**src/rtl/simple_datapath_if.sv**
```systemverilog
// Control/operand and store-port bundle between the SimpleComputer FSM (master)
// and the execution datapath (slave).
interface simple_datapath_if #(
  parameter int WIDTH = 8,
  parameter int NREG  = 4
);
  localparam int AW = $clog2(NREG);

  logic [3:0]       F;
  logic [WIDTH-1:0] imm;
  logic [AW-1:0]    rd;
  logic [AW-1:0]    rs;
  logic [WIDTH-1:0] store_data;
  logic             store_valid;
  logic             store_ready;
  logic             carry;
  logic             zero;
  logic             err;
  logic [15:0]      instr_count;

  modport master (
    output F, imm, rd, rs, store_ready,
    input  store_data, store_valid, carry, zero, err, instr_count
  );

  modport slave (
    input  F, imm, rd, rs, store_ready,
    output store_data, store_valid, carry, zero, err, instr_count
  );
endinterface

```
**src/rtl/simple_datapath.sv**
```systemverilog
// Execution datapath: small register file driven by a one-hot control word,
// with ADD flags, a valid/ready store port, sticky error and instruction counter.
module simple_datapath #(
  parameter int WIDTH = 8,
  parameter int NREG  = 4
) (
  input  logic            clk,
  input  logic            reset,
  simple_datapath_if.slave bus
);
  localparam logic [3:0] OP_MOVI = 4'b1000;
  localparam logic [3:0] OP_MVD  = 4'b0100;
  localparam logic [3:0] OP_ADD  = 4'b0010;
  localparam logic [3:0] OP_STR  = 4'b0001;
  localparam logic [3:0] OP_IDLE = 4'b0000;

  logic [WIDTH-1:0] regs [NREG];
  logic [WIDTH:0]   sum;
  logic             drained;
  logic             slot_free;

  always_comb begin
    sum       = {1'b0, regs[bus.rd]} + {1'b0, regs[bus.rs]};
    drained   = bus.store_valid && bus.store_ready;
    slot_free = !bus.store_valid || bus.store_ready;
  end

  always_ff @(posedge clk or negedge reset) begin
    if (!reset) begin
      // NOTE: the register file is small and must read zero out of reset, so it
      // is reset in place rather than mapped onto a RAM macro.
      for (int i = 0; i < NREG; i++) regs[i] <= '0;
      bus.store_data  <= '0;
      bus.store_valid <= 1'b0;
      bus.carry       <= 1'b0;
      bus.zero        <= 1'b0;
      bus.err         <= 1'b0;
      bus.instr_count <= '0;
    end else begin
      // A completed transfer frees the slot; an accepted STR below re-fills it.
      if (drained) bus.store_valid <= 1'b0;

      unique case (bus.F)
        OP_MOVI: begin
          regs[bus.rd]    <= bus.imm;
          bus.instr_count <= bus.instr_count + 16'd1;
        end
        OP_MVD: begin
          regs[bus.rd]    <= regs[bus.rs];
          bus.instr_count <= bus.instr_count + 16'd1;
        end
        OP_ADD: begin
          regs[bus.rd]    <= sum[WIDTH-1:0];
          bus.carry       <= sum[WIDTH];
          bus.zero        <= (sum[WIDTH-1:0] == '0);
          bus.instr_count <= bus.instr_count + 16'd1;
        end
        OP_STR: begin
          if (slot_free) begin
            bus.store_data  <= regs[bus.rs];
            bus.store_valid <= 1'b1;
          end else begin
            bus.err <= 1'b1;
          end
          bus.instr_count <= bus.instr_count + 16'd1;
        end
        OP_IDLE: ;
        default: bus.err <= 1'b1;
      endcase
    end
  end
endmodule

```
**src/flat_wrapper.sv**
```systemverilog
// flat-port wrapper written by rule: the top's interface ports become plain ports
module simple_datapath_flat 
#(
  parameter int WIDTH = 8,
  parameter int NREG  = 4
)
  (clk, reset, bus_F, bus_imm, bus_rd, bus_rs, bus_store_ready, bus_store_data, bus_store_valid, bus_carry, bus_zero, bus_err, bus_instr_count);
  simple_datapath_if #(.WIDTH(WIDTH), .NREG(NREG)) bus_i ();
  input  logic clk;
  input  logic reset;
  input wire logic [$bits(bus_i.F)-1:0] bus_F;
  input wire logic [$bits(bus_i.imm)-1:0] bus_imm;
  input wire logic [$bits(bus_i.rd)-1:0] bus_rd;
  input wire logic [$bits(bus_i.rs)-1:0] bus_rs;
  input wire logic [$bits(bus_i.store_ready)-1:0] bus_store_ready;
  output wire logic [$bits(bus_i.store_data)-1:0] bus_store_data;
  output wire logic [$bits(bus_i.store_valid)-1:0] bus_store_valid;
  output wire logic [$bits(bus_i.carry)-1:0] bus_carry;
  output wire logic [$bits(bus_i.zero)-1:0] bus_zero;
  output wire logic [$bits(bus_i.err)-1:0] bus_err;
  output wire logic [$bits(bus_i.instr_count)-1:0] bus_instr_count;
  assign bus_i.F = bus_F;
  assign bus_i.imm = bus_imm;
  assign bus_i.rd = bus_rd;
  assign bus_i.rs = bus_rs;
  assign bus_i.store_ready = bus_store_ready;
  assign bus_store_data = bus_i.store_data;
  assign bus_store_valid = bus_i.store_valid;
  assign bus_carry = bus_i.carry;
  assign bus_zero = bus_i.zero;
  assign bus_err = bus_i.err;
  assign bus_instr_count = bus_i.instr_count;
  simple_datapath #(.WIDTH(WIDTH), .NREG(NREG)) u_core (.clk(clk), .reset(reset), .bus(bus_i));
endmodule
```
**config.mk**
```make
export PLATFORM = asap7
export DESIGN_NAME = simple_datapath_flat
export DESIGN_NICKNAME = d
export VERILOG_FILES = /design/src/rtl/simple_datapath_if.sv /design/src/rtl/simple_datapath.sv /design/src/flat_wrapper.sv
export SDC_FILE = /design/constraint.sdc
export NUM_CORES = 1
export LEC_CHECK = 0
export BUFFER_PORTS_ARGS = -buffer_cell BUFx4_ASAP7_75t_R
export CORE_ASPECT_RATIO = 0.6
export CORE_MARGIN = 1.5
export CORE_UTILIZATION = 43
export CORNER = WC
export DETAILED_ROUTE_END_ITERATION = 8
export GPL_TIMING_DRIVEN = 0
export PLACE_DENSITY = 0.68
export SKIP_LAST_GASP = 1
export SYNTH_ARGS = -nofsm -noshare
export SYNTH_HDL_FRONTEND = slang
export SYNTH_SLANG_ARGS = --single-unit
```
**constraint.sdc**
```tcl
# times in ps, capacitances in fF
create_clock -name clk -period 690 [get_ports clk]
set_input_delay 69 -clock clk [delete_from_list [all_inputs] [get_ports clk]]
set_output_delay 69 -clock clk [all_outputs]
set_load 1 [all_outputs]
```
==> results summary, run 1 <==
In the synthesized netlist the dominant register cell turns out to be DFFASRHQNx1_ASAP7_75t_R. The number of buffers between clock root and the deepest sink is 2. The worst hold-check slack came out at 13.8 ps. The data required time of the worst path came out at 752 ps.

For this configuration, the core starts out at a cell density of 0.438. The die covers 251 um^2. The timing-limited maximum frequency came out at 1480 MHz. Across the VDD grid, the largest voltage drop is 0.00183 V. The setup slack of the critical path after layout is 13.2 ps. The longest individual stage delay on the worst path came out at 105 ps. After the last flow step, the layout net total stands at 672. The global-route congestion overflow total is 0. The worst slack at placement came out at -53.6 ps. The post-detailed-route count of antenna-violating nets is 0. The clock tree synthesis step divided the H-tree into 3 levels. The flow ran to the end, and the final reports show no timing, DRC or antenna violations. The share of synthesized flip-flops with an asynchronous set or reset is 1.00. The sequential share of the synthesized area came out at 0.325. The startpoint identified for the worst register-to-register timing path is u_core.regs[9]$_DFFE_PN0P_. The instance count of the mapped netlist came out at 538. The die outline height is 12.9 um. STA classifies the critical path endpoint as a flip-flop. The endpoint identified for the worst register-to-register timing path is u_core.bus.zero$_DFFE_PN0P_. Entering global routing, the biggest net connects 61 pins.

The setup skew after layout is 6.91 ps. The total number of placement rows came out at 36. Of the available clock period, the critical path in the final layout requires 0.981. The chip width came out at 19.5 um. The routed wirelength normalized by instance count is 2.53 um. The synthesis warning total came out at 1. The number of I/O port buffers came out at 42.

In this run the standard cell core region covers 160 um^2. The total CTS buffers is 9. The count of endpoints failing setup in the final report came out at 0. The detailed router placed 5,804 vias in this run. The count of placed standard cells including taps is 711.

Sorting the synthesized cells by area gives the leading types as DFFASRHQNx1_ASAP7_75t_R, OA21x2_ASAP7_75t_R, NAND2x1_ASAP7_75t_R, AO21x1_ASAP7_75t_R, AO221x1_ASAP7_75t_R. The global-route wire length before repair is 2770 um. The hold violation total from the final report came out at 0. The total of max-cap violations came out at 0. The antenna diode count came out at 0.

The DRC violations left is 0. The iteration count of the initial detailed-routing pass came out at 4. The largest driver fanout on the critical path is 7.

Of the cells placed in the final design, the portion with a size suffix greater than 1 is 0.408. The number of global-route vias before repair is 5,176. The later-pin clock latency in the skew report came out at 93 ps. The path class of the lowest-slack min-delay path is in2async.

After the first detailed-routing iteration, the DRC count stood at 153. The average via count per standard cell came out at 7.96. The smallest clock period supported by the final layout is computed as 677 ps.

The worst register-to-register path has a setup slack of 13 ps. Each instance of the synthesized netlist takes up on average 0.130 um^2. Relative to the synthesized area, the layout overhead comes to 15.7%.

TritonCTS built the clock tree. The mapped netlist covers 70.0 um^2. The post-DP HPWL is 1400 um. The number of clock sinks is 60. Pin placement for this block handled 47 I/O pins. The critical path goes through NAND2x1 > OA211x2 > AO21x1 > FAx1 > INVx1 > OA211x2 > AO21x1 > XOR2x2 > OR5x1 > NOR3x1 > AO32x1 > BUFx3. The count of state elements after synthesis is 60. Setup repair after global routing left no endpoint under its margin. Routability-driven placement finished with a final weighted congestion of 0.629. The total global-route track usage came out at 0.0875. In this run the static leakage power is 831 nW. After clock tree synthesis, the clock-pin slew on the worst setup and hold paths is 35 ps. The sum of negative setup slack came out at 0 ps. The critical path in this run is classified as reg2reg. The root buffer cell chosen for the clock tree is BUFx4_ASAP7_75t_R.

The number of cells in the finished layout apart from fillers is 729. The data arrival time of the worst path came out at 739 ps. DFFASRHQNx1_ASAP7_75t_R takes more of the synthesized area than any other cell. At the pin with the least slew margin, the transition time is 235 ps.

The number of different library cells in the post-synthesis netlist came out at 37. The share of the synthesized area in the top cell type is 0.325. STA classifies the critical path startpoint as a flip-flop. In this run the tightest slew margin relative to its limit is 0.266. The final-report max-slew violation count came out at 0. Wires add up to 1850 um. The slowest stage of the critical path is the DFFASRHQNx1_ASAP7_75t_R cell. The final core utilization is 0.507.

Ranked by instance count, the synthesized netlist is headed by DFFASRHQNx1_ASAP7_75t_R, INVx1_ASAP7_75t_R, NAND2x1_ASAP7_75t_R, OA21x2_ASAP7_75t_R, AO21x1_ASAP7_75t_R. Power spread over the standard cell area amounts to 4220 mW/mm^2. For the worst flop-to-flop path, the logic depth is 12.
[worst max-delay path, delay by kind of cell (launching register included)]
kind	cells	cell delay (ps)
xor+xnor	1	54
simple gates	3	130
compound gates	5	252
buf+inv	2	58
flops	1	105
fa+ha+maj	1	45
[metal layers]
| metal | share of wire | wire length, um | up-vias | global-route usage |
|---|---|---|---|---|
| M4 | 0.15 | 273 | 71 | 0.0305 |
| M5 | 0.025 | 47 | 2 | 0.0192 |
| M2 | 0.39 | 714 | 3152 | 0.217 |
| M1 | - | - | 2044 | - |
| M7 | 0.0011 | 2 | - | 0.000929 |
| M6 | 0 | 0 | 2 | 0.000242 |
| M3 | 0.44 | 808 | 533 | 0.160 |
[metrics by stage]
step / instance area, um^2 / power, mW
floorplan: 72.5 / 0.235
global placement: 78.9 / 0.272
detailed placement: 78.9 / 0.275
CTS: 80.9 / 0.342
global route: 80.9 / 0.354
finish: 80.9 / 0.342
[cell type report]
cell class | instances | area (um^2)
sequential | 60 | 22.7
inverter | 61 | 2.68
clock inverter | 4 | 0.350
fill | 842 | 78.6
multi-input combinational | 381 | 41.3
timing repair buffer | 45 | 4.51
tap | 72 | 2.10
buffer | 34 | 3.08
clock buffer | 12 | 1.50
tie | 60 | 2.62
[registers in the layout, indices dropped and copies added (netlist names)]
name and count:
u_core.bus.instr_count 16, u_core.bus.store_valid 1, u_core.bus.store_data 8, u_core.bus.zero 1, u_core.bus.err 1, u_core.bus.carry 1
u_core.regs 32
[what timing repair did]
action | CTS | global route
hold buffers | 1 | 0
setup endpoints to repair | 1 | 1
pin swaps | 0 | 0
resized for setup | 0 | 0
setup buffers | 1 | 1
hold endpoints to repair | 1 | 0
[kinds of logic (layout without fill, tap and decap cells)]
group | Yosys count | count (layout) | synth area share
simple gates | 145 | 145 | 0.186
flops | 60 | 60 | 0.325
fa+ha+maj | 8 | 8 | 0.0160
other cells | 1 | 60 | 0.000625
compound gates | 202 | 202 | 0.329
buf+inv | 96 | 156 | 0.0834
xor+xnor | 26 | 26 | 0.0600
[where the power goes]
group | switching (mW) | total (mW) | internal, mW | leakage (nW)
clock | 0.0326 | 0.0665 | 0.0339 | 32.3
combinational | 0.0727 | 0.160 | 0.0866 | 656
sequential | 0.0199 | 0.115 | 0.0953 | 142
total | 0.125 | 0.342 | 0.216 | 831
[cells in the final DEF (no fill, tap or decap), types with 2 or more instances in the layout]
master and instances:
AOI21x1_ASAP7_75t_R 3, TIEHIx1_ASAP7_75t_R 60, BUFx10_ASAP7_75t_R 2, XNOR2x2_ASAP7_75t_R 17, DFFASRHQNx1_ASAP7_75t_R 60, BUFx6f_ASAP7_75t_R 2, OA22x2_ASAP7_75t_R 9, OR2x2_ASAP7_75t_R 9
AO22x1_ASAP7_75t_R 5, AOI22x1_ASAP7_75t_R 3, XOR2x2_ASAP7_75t_R 7, AO222x2_ASAP7_75t_R 2, AO221x1_ASAP7_75t_R 21, OR5x1_ASAP7_75t_R 3, NOR2x1_ASAP7_75t_R 17, OAI21x1_ASAP7_75t_R 6
OR4x1_ASAP7_75t_R 8, BUFx3_ASAP7_75t_R 5, OR3x1_ASAP7_75t_R 11, INVx4_ASAP7_75t_R 2, INVx1_ASAP7_75t_R 60, AND2x2_ASAP7_75t_R 29, BUFx4_ASAP7_75t_R 51, OA21x2_ASAP7_75t_R 60
AOI211x1_ASAP7_75t_R 2, NAND2x1_ASAP7_75t_R 60, MAJx2_ASAP7_75t_R 7, BUFx2_ASAP7_75t_R 28, AO211x2_ASAP7_75t_R 5, BUFx12f_ASAP7_75t_R 2, AO32x1_ASAP7_75t_R 2, AND4x1_ASAP7_75t_R 4
AND3x1_ASAP7_75t_R 3, OA211x2_ASAP7_75t_R 26, AO21x1_ASAP7_75t_R 57, XNOR2x1_ASAP7_75t_R 2
[worst max-delay path by stage]
stage	start	end	slack, ps	cells past startpoint
2_1_floorplan	u_core.regs[9]$_DFFE_PN0P_	u_core.bus.zero$_DFFE_PN0P_	45	13
3_3_place_gp	bus_rs[0]	u_core.bus.zero$_DFFE_PN0P_	-51	14
3_5_place_dp	bus_rs[0]	u_core.bus.zero$_DFFE_PN0P_	-54	14
4_1_cts	u_core.regs[9]$_DFFE_PN0P_	u_core.bus.zero$_DFFE_PN0P_	8	13
5_1_grt	u_core.regs[9]$_DFFE_PN0P_	u_core.bus.zero$_DFFE_PN0P_	0.9	12
6_report	u_core.regs[9]$_DFFE_PN0P_	u_core.bus.zero$_DFFE_PN0P_	13	12
Note: power is estimated with default switching activity, not from simulation.
==> run 2, diff against run 1 <==
--- a/config.mk
+++ b/config.mk
@@ -12,7 +12,7 @@
 export CORNER = WC
 export DETAILED_ROUTE_END_ITERATION = 8
 export GPL_TIMING_DRIVEN = 0
-export PLACE_DENSITY = 0.68
+export PLACE_DENSITY = 0.7
 export SKIP_LAST_GASP = 1
 export SYNTH_ARGS = -nofsm -noshare
 export SYNTH_HDL_FRONTEND = slang
==> constraint.sdc (replaced) <==
# times in ps, capacitances in fF
create_clock -name clk -period 555 [get_ports clk]
set_input_delay 55.5 -clock clk [delete_from_list [all_inputs] [get_ports clk]]
set_output_delay 55.5 -clock clk [all_outputs]
set_load 1 [all_outputs]
==> results summary, run 2 (synthesis results as in run 1) <==
Counting cells, the worst reg-to-reg path comes to 11. The worst register-to-register path begins at u_core.regs[9]$_DFFE_PN0P_. The setup skew after layout came out at 6.79 ps. The count of endpoints failing setup in the final report is 22. Signal routing reaches up to M5. The sequential power share is 0.319.

The clock share of power came out at 0.174. The global-route congestion overflow total came out at 0. The final layout contains 703 nets. Setup repair after global routing could not meet its margin everywhere.

In this design, the stage delay of the slowest critical-path cell is 105 ps. Detailed placement finished with a half-perimeter wire length of 1390 um. In this run, placement finished with an instance count of 711. Port buffering added 42 buffers. The total number of placement rows is 36.

The largest individual stage delay along the critical path comes from the cell DFFASRHQNx1_ASAP7_75t_R. The buffering stage count on the worst path with inverters included is 1. The logic depth of the worst setup path including buffers came out at 11. The detailed router finished its first iteration with 163 violations. The routed design could run at a clock period as short as 617 ps. The number of global-route vias before repair came out at 5,141. The critical path goes through NAND2x1 > OA211x2 > AO21x2 > FAx1 > INVx1 > OA211x2 > AO21x1 > XOR2x2 > OR5x1 > NOR3x1 > AO32x1. The cell area power density came out at 5220 mW/mm^2. The DRC violations left came out at 0. The area added between synthesis and finish came out at 19.7%. The endpoint identified for the worst register-to-register timing path is u_core.bus.zero$_DFFE_PN0P_. At the worst endpoint, the arrival time is 682 ps.

The switching power is 0.162 mW. Before antenna repair, the detailed router went through 4 iterations. The core box area is 160 um^2.

The later-pin clock latency in the skew report came out at 93 ps. Measured against its own limit, the worst slew margin works out to 0.256. The final core utilization came out at 0.525. The final reports fail on setup timing. The depth of the CTS H-tree is 3. The path with the worst hold slack has its endpoint at u_core.regs[14]$_DFFE_PN0P_.

The peak supply drop is 0.00243 V. Detailed routing inserted a total of 5,949 vias. The path class of the lowest-slack min-delay path is in2reg. The cell chosen for the clock root is BUFx4_ASAP7_75t_R. The launching element of the worst setup path is u_core.regs[9]$_DFFE_PN0P_. The worst-margin pin slew came out at 238 ps. The overall power is 0.437 mW. The post-route fraction of the period consumed by the critical path is 1.11. The routed wire length on M4 came out at 313 um.

The internal power of the cells totals 0.274 mW. The most common cell type on the critical path is OA211x2_ASAP7_75t_R. The sum of negative setup slack came out at -526 ps.

The chip width is 19.5 um. The die covers 251 um^2. The first global-routing pass estimated 2800 um of wire. The CTS tree is done. In this run the remaining antenna-violating nets after routing total 0. The starting density of the core is 0.438. In this design, the largest share of critical-path delay is due to compound AO/OA/AOI/OAI gates.

Wire segments on M3 add up to 814 um in the final route. The net switching share of the total power came out at 0.371. The worst slack at placement is -177 ps.

The largest registers in the layout are u_core.regs (32), u_core.bus.instr_count (16), u_core.bus.store_data (8). In this run the register-to-register setup slack is -62 ps. STA classifies the critical path endpoint as a flip-flop.

In the final layout, the share of cells above drive strength 1 is 0.443. The timing-limited maximum frequency came out at 1620 MHz. STA classifies the critical path startpoint as a flip-flop.

The data required time of the worst path is 620 ps. The largest register by flop count is u_core.regs. After detailed routing, the average wire length per cell comes to 2.48 um. The setup slack of the critical path after layout came out at -61.8 ps. Summed over all layers, the routed wires come to 1890 um. For this run, the total global-route usage over all layers was measured as 0.0884.

The largest driver fanout on the critical path is 3. The clock input transition at the sequential cells of the worst setup and hold paths is 35 ps. The number of top-level design ports is 47.

The detailed-routing wirelength on M2 came out at 708 um. Dividing the detail-routed via count by the number of cells gives 7.83. The number of clock sinks came out at 60.

The number of buffers between clock root and the deepest sink came out at 2. The number of flip-flops under the largest register name is 32. The worst hold path begins at bus_imm[6]. The number of antenna diodes in the final layout is 0. The critical path in this run is classified as reg2reg. The share of total power dissipated in combinational logic is 0.506. The static leakage is 881 nW. The total of max-cap violations is 0.

The final-report max-slew violation count was 0. The die is 12.9 um tall. The flow ran to the end, but the final reports show violations.

The top cell types in the final layout, fill and taps aside, are NAND2x1_ASAP7_75t_R, OA21x2_ASAP7_75t_R, DFFASRHQNx1_ASAP7_75t_R, TIEHIx1_ASAP7_75t_R, INVx1_ASAP7_75t_R. The largest net degree at the start of global routing is 61. The hold violation total from the final report came to 0. Counting the buffers created by CTS gives 9. Counting instances, the worst hold path has a depth of 3.

The finished layout holds 760 standard cells, fillers aside. The final RePlAce weighted congestion came out at 0.606.
## run 2: cell types whose count changed in the layout (fill, tap and decap cells not counted), sizes merged
cell / delta
BUF: +28
INV: +2
OR2: +1
## run 2: worst max path at each step
stage | endpoint
after floorplan | u_core.bus.zero$_DFFE_PN0P_
after global placement | u_core.bus.zero$_DFFE_PN0P_
after detailed placement | u_core.bus.zero$_DFFE_PN0P_
after CTS | u_core.regs[6]$_DFFE_PN0P_
after global routing | u_core.regs[6]$_DFFE_PN0P_
final | u_core.bus.zero$_DFFE_PN0P_
## run 2: tightest hold or removal path, cell delays in order
cell	delay, ps
BUFx4_ASAP7_75t_R	38
AOI211x1_ASAP7_75t_R	23
AOI22x1_ASAP7_75t_R	16
## run 2: through the flow
step                      hold slack [ps]  instance area (um^2)
after floorplan                      27.3                  72.8
after global placement               81.9                  79.2
after detailed placement             82.0                  79.2
after CTS                            4.36                  82.2
after global routing                 15.2                  83.7
final                                15.4                  83.7
## run 2: timing repair
| action | 4_1_cts | 5_1_grt |
|---|---|---|
| cloned | 0 | 1 |
| pin swaps | 12 | 21 |
| setup endpoints to repair | 19 | 23 |
| hold buffers | 2 | 1 |
| setup buffers | 16 | 19 |
| hold endpoints to repair | 1 | 1 |
| gates resized for setup | 5 | 9 |
## run 2: power by group through the flow
stage	Sequential (mW)	Combinational [mW]	Clock, mW
final	0.139	0.221	0.0762
after global placement	0.145	0.194	0
after CTS	0.140	0.210	0.0777
after detailed placement	0.146	0.197	0
after global routing	0.141	0.229	0.0811
after floorplan	0.142	0.151	0
## run 2: cell type report
| class | instances | area [um^2] |
|---|---|---|
| Buffer | 30 | 2.97 |
| Clock buffer | 10 | 1.12 |
| Clock inverter | 6 | 0.569 |
| Fill cell | 792 | 75.8 |
| Inverter | 61 | 2.70 |
| Multi-Input combinational cell | 382 | 41.7 |
| Sequential cell | 60 | 22.7 |
| Tap cell | 72 | 2.10 |
| Tie cell | 60 | 2.62 |
| Timing Repair Buffer | 79 | 7.17 |
## run 2: per-layer routing
layer,vias up,track usage
M1,2106,-
M2,3234,0.223
M3,549,0.157
M4,60,0.0347
M5,0,0.0174
M6,0,0
M7,-,0
==> run 3, diff against run 2 <==
--- a/config.mk
+++ b/config.mk
@@ -8,11 +8,12 @@
 export BUFFER_PORTS_ARGS = -buffer_cell BUFx4_ASAP7_75t_R
 export CORE_ASPECT_RATIO = 0.6
 export CORE_MARGIN = 1.5
-export CORE_UTILIZATION = 43
+export CORE_UTILIZATION = 55
 export CORNER = WC
 export DETAILED_ROUTE_END_ITERATION = 8
 export GPL_TIMING_DRIVEN = 0
-export PLACE_DENSITY = 0.7
+export PLACE_DENSITY = 0.84
+export SETUP_SLACK_MARGIN = 10.0
 export SKIP_LAST_GASP = 1
 export SYNTH_ARGS = -nofsm -noshare
 export SYNTH_HDL_FRONTEND = slang
==> results summary, run 3 (synthesis results as in run 1) <==
The total wirelength of the detailed-routed design came out at 1860 um. The depth of the CTS H-tree came out at 3. The core box area is 122 um^2. The post-detailed-route count of antenna-violating nets is 0. The post-DP HPWL came out at 1360 um. The number of top-level design ports is 47.

The CTS tree is done. Counting flops per register, the top entry is u_core.regs. The worst setup slack for register-to-register paths is -62 ps. In this run the deepest clock path goes through 2 buffers.

The cell chosen for the clock root is BUFx4_ASAP7_75t_R. The total of max-cap violations is 0. Setup repair after global routing could not meet its margin everywhere.

The data arrival time of the worst path is 675 ps. The iteration count of the initial detailed-routing pass came out at 5. On the critical path the largest part of the delay comes from compound AO/OA/AOI/OAI gates. Setup slack on the critical path of the routed design comes to -62.5 ps. The die covers 206 um^2. The setup skew after layout is 5.84 ps. Static timing analysis puts the maximum clock frequency at 1620 MHz.

The worst setup path is launched from a flip-flop. The M3 routed wirelength is 817 um. The largest single stage delay on the critical path is 103 ps.

In the final layout, the registers with the most flip-flops are u_core.regs (32), u_core.bus.instr_count (16), u_core.bus.store_data (8). The share of final-layout standard cells stronger than drive strength 1 is 0.440. The later-pin clock latency in the skew report came out at 92 ps.

The largest net degree at the start of global routing came out at 61. After detailed routing, the number of vias per cell comes to 8.03. The final RePlAce weighted congestion is 0.611. The global-route wire length before repair came out at 2810 um. The routed wirelength normalized by instance count came out at 2.50 um. The total global-route track usage is 0.109. The number of DRC markers in iteration 0 is 133. The final-report max-slew violation count came out at 0. The chip width is 17.6 um. The final route contains 5,993 vias. The worst setup path is captured at a flip-flop.

The overall power is 0.446 mW. The total CTS buffers came out at 9. The hold violation total from the final report came out at 0. The cell area power density is 5350 mW/mm^2.

The data required time of the worst path is 613 ps. The startpoint identified for the worst register-to-register timing path is u_core.regs[9]$_DFFE_PN0P_. The die outline height came out at 11.7 um.

The static leakage is 878 nW. The setup path with the least slack is of type reg2reg. The number of global-route vias before repair came out at 5,276. Of all nets on the critical path, the largest fanout is 5.

The number of cells in the finished layout apart from fillers came out at 746. The worst path in the final design needs a cycle of 617 ps, including I/O delays and setup. In this run the tightest slew margin relative to its limit is 0.297. The count of endpoints failing setup in the final report came out at 19. The register with the most flip-flops in the layout has 32 of them.

The checks that failed: setup timing. The count of placed standard cells including taps came out at 701. The top cell types in the final layout, fill and taps aside, are NAND2x1_ASAP7_75t_R, OA21x2_ASAP7_75t_R, DFFASRHQNx1_ASAP7_75t_R, TIEHIx1_ASAP7_75t_R, INVx1_ASAP7_75t_R. The worst-margin pin slew came out at 225 ps.

IR analysis of the VDD net gives a maximum drop of 0.00188 V. In this run the critical register-to-register path is captured at u_core.regs[6]$_DFFE_PN0P_. The antenna diode count came out at 0. The DRC violations left came out at 0. Dividing the final minimum period by the clock period gives 1.11. The number of I/O port buffers came out at 42. From synthesis to final layout, the design area changed by 19.0%. The critical path goes through NAND2x1 > OA211x2 > AO21x2 > FAx1 > INVx1 > BUFx3 > OA21x2 > OA221x2 > MAJx2 > XOR2x2 > AO21x1 > AOI22x1. The floorplan has 31 rows. In the final layout, the multi-input gates occupy 41.5 um^2. The number of clock sinks came out at 60.

The global-route congestion overflow total came out at 0. The flow ran to the end, but the final reports show violations. The number of buffers and inverters on the critical path is 2. The final layout net count is 700. The logic depth of the worst register-to-register path came out at 12. The worst hold path belongs to the class in2async.

After detailed routing, the wire length on M2 is 618 um. The slowest stage of the critical path is the DFFASRHQNx1_ASAP7_75t_R cell. The starting density of the core came out at 0.575. Clock-pin slew was measured on the worst setup and hold paths at 31 ps. The sequential standard cell area is 22.7 um^2. The routed wire length on M4 came out at 354 um. The layout has 634 filler cells.
-- run 3: cell types whose count changed in the layout (fill, tap and decap cells not counted), sizes merged --
| cell | delta |
|---|---|
| OR2 | -1 |
| INV | -4 |
| BUF | +1 |
-- run 3: per-layer routing --
metal,global-route usage,vias up,share of wire
M7,0,-,0
M6,0,0,0.0064
M5,0.0241,8,0.032
M4,0.0475,111,0.19
M3,0.199,639,0.44
M2,0.264,3137,0.33
M1,-,2098,-
-- run 3: worst max-delay path by stage --
| stage | startpoint | end | slack, ps | depth (start not counted) |
|---|---|---|---|---|
| floorplan | u_core.regs[9]$_DFFE_PN0P_ | u_core.bus.zero$_DFFE_PN0P_ | -83 | 13 |
| global placement | bus_rs[0] | u_core.bus.zero$_DFFE_PN0P_ | -166 | 14 |
| detailed placement | bus_rs[0] | u_core.bus.zero$_DFFE_PN0P_ | -167 | 14 |
| CTS | u_core.regs[9]$_DFFE_PN0P_ | u_core.regs[6]$_DFFE_PN0P_ | -70 | 13 |
| global route | u_core.regs[9]$_DFFE_PN0P_ | u_core.regs[6]$_DFFE_PN0P_ | -69 | 12 |
| finish | u_core.regs[9]$_DFFE_PN0P_ | u_core.regs[6]$_DFFE_PN0P_ | -62 | 12 |
-- run 3: area by class of cell --
type                            instances  share of cell area
Buffer                                 31              0.0375
Clock inverter                          2             0.00210
Timing Repair Buffer                   76              0.0835
Multi-Input combinational cell        381               0.498
Clock buffer                           13              0.0201
Inverter                               61              0.0326
Tie cell                               60              0.0315
Sequential cell                        60               0.273
Tap cell                               62              0.0217
-- run 3: stage by stage --
stage / hold WS, ps / TNS [ps] / area, um^2 / util / worst slack, ps
finish: 1.62 / -455 / 83.3 / 0.685 / -62.5
global route: 1.45 / -635 / 83.3 / 0.685 / -69.3
CTS: 2.23 / -463 / 82.2 / 0.676 / -69.6
detailed placement: 83.3 / -1812 / 79.0 / 0.650 / -167
global placement: 81.4 / -1698 / 79.0 / 0.650 / -166
floorplan: 27.3 / -292 / 72.9 / - / -82.6
-- run 3: report_power, final --
part	internal (mW)	leakage (nW)	switching [mW]	total [mW]
Sequential	0.119	142	0.0210	0.140
Combinational	0.122	703	0.100	0.223
Clock	0.0453	32.8	0.0376	0.0830
Total	0.286	878	0.159	0.446
-- run 3: timing repair --
item,CTS,global route
hold endpoints to repair,1,0
hold buffers,1,0
cloned,0,0
resized for setup,7,5
endpoints found under the setup margin,20,23
pin swaps,18,19
setup buffers,16,18
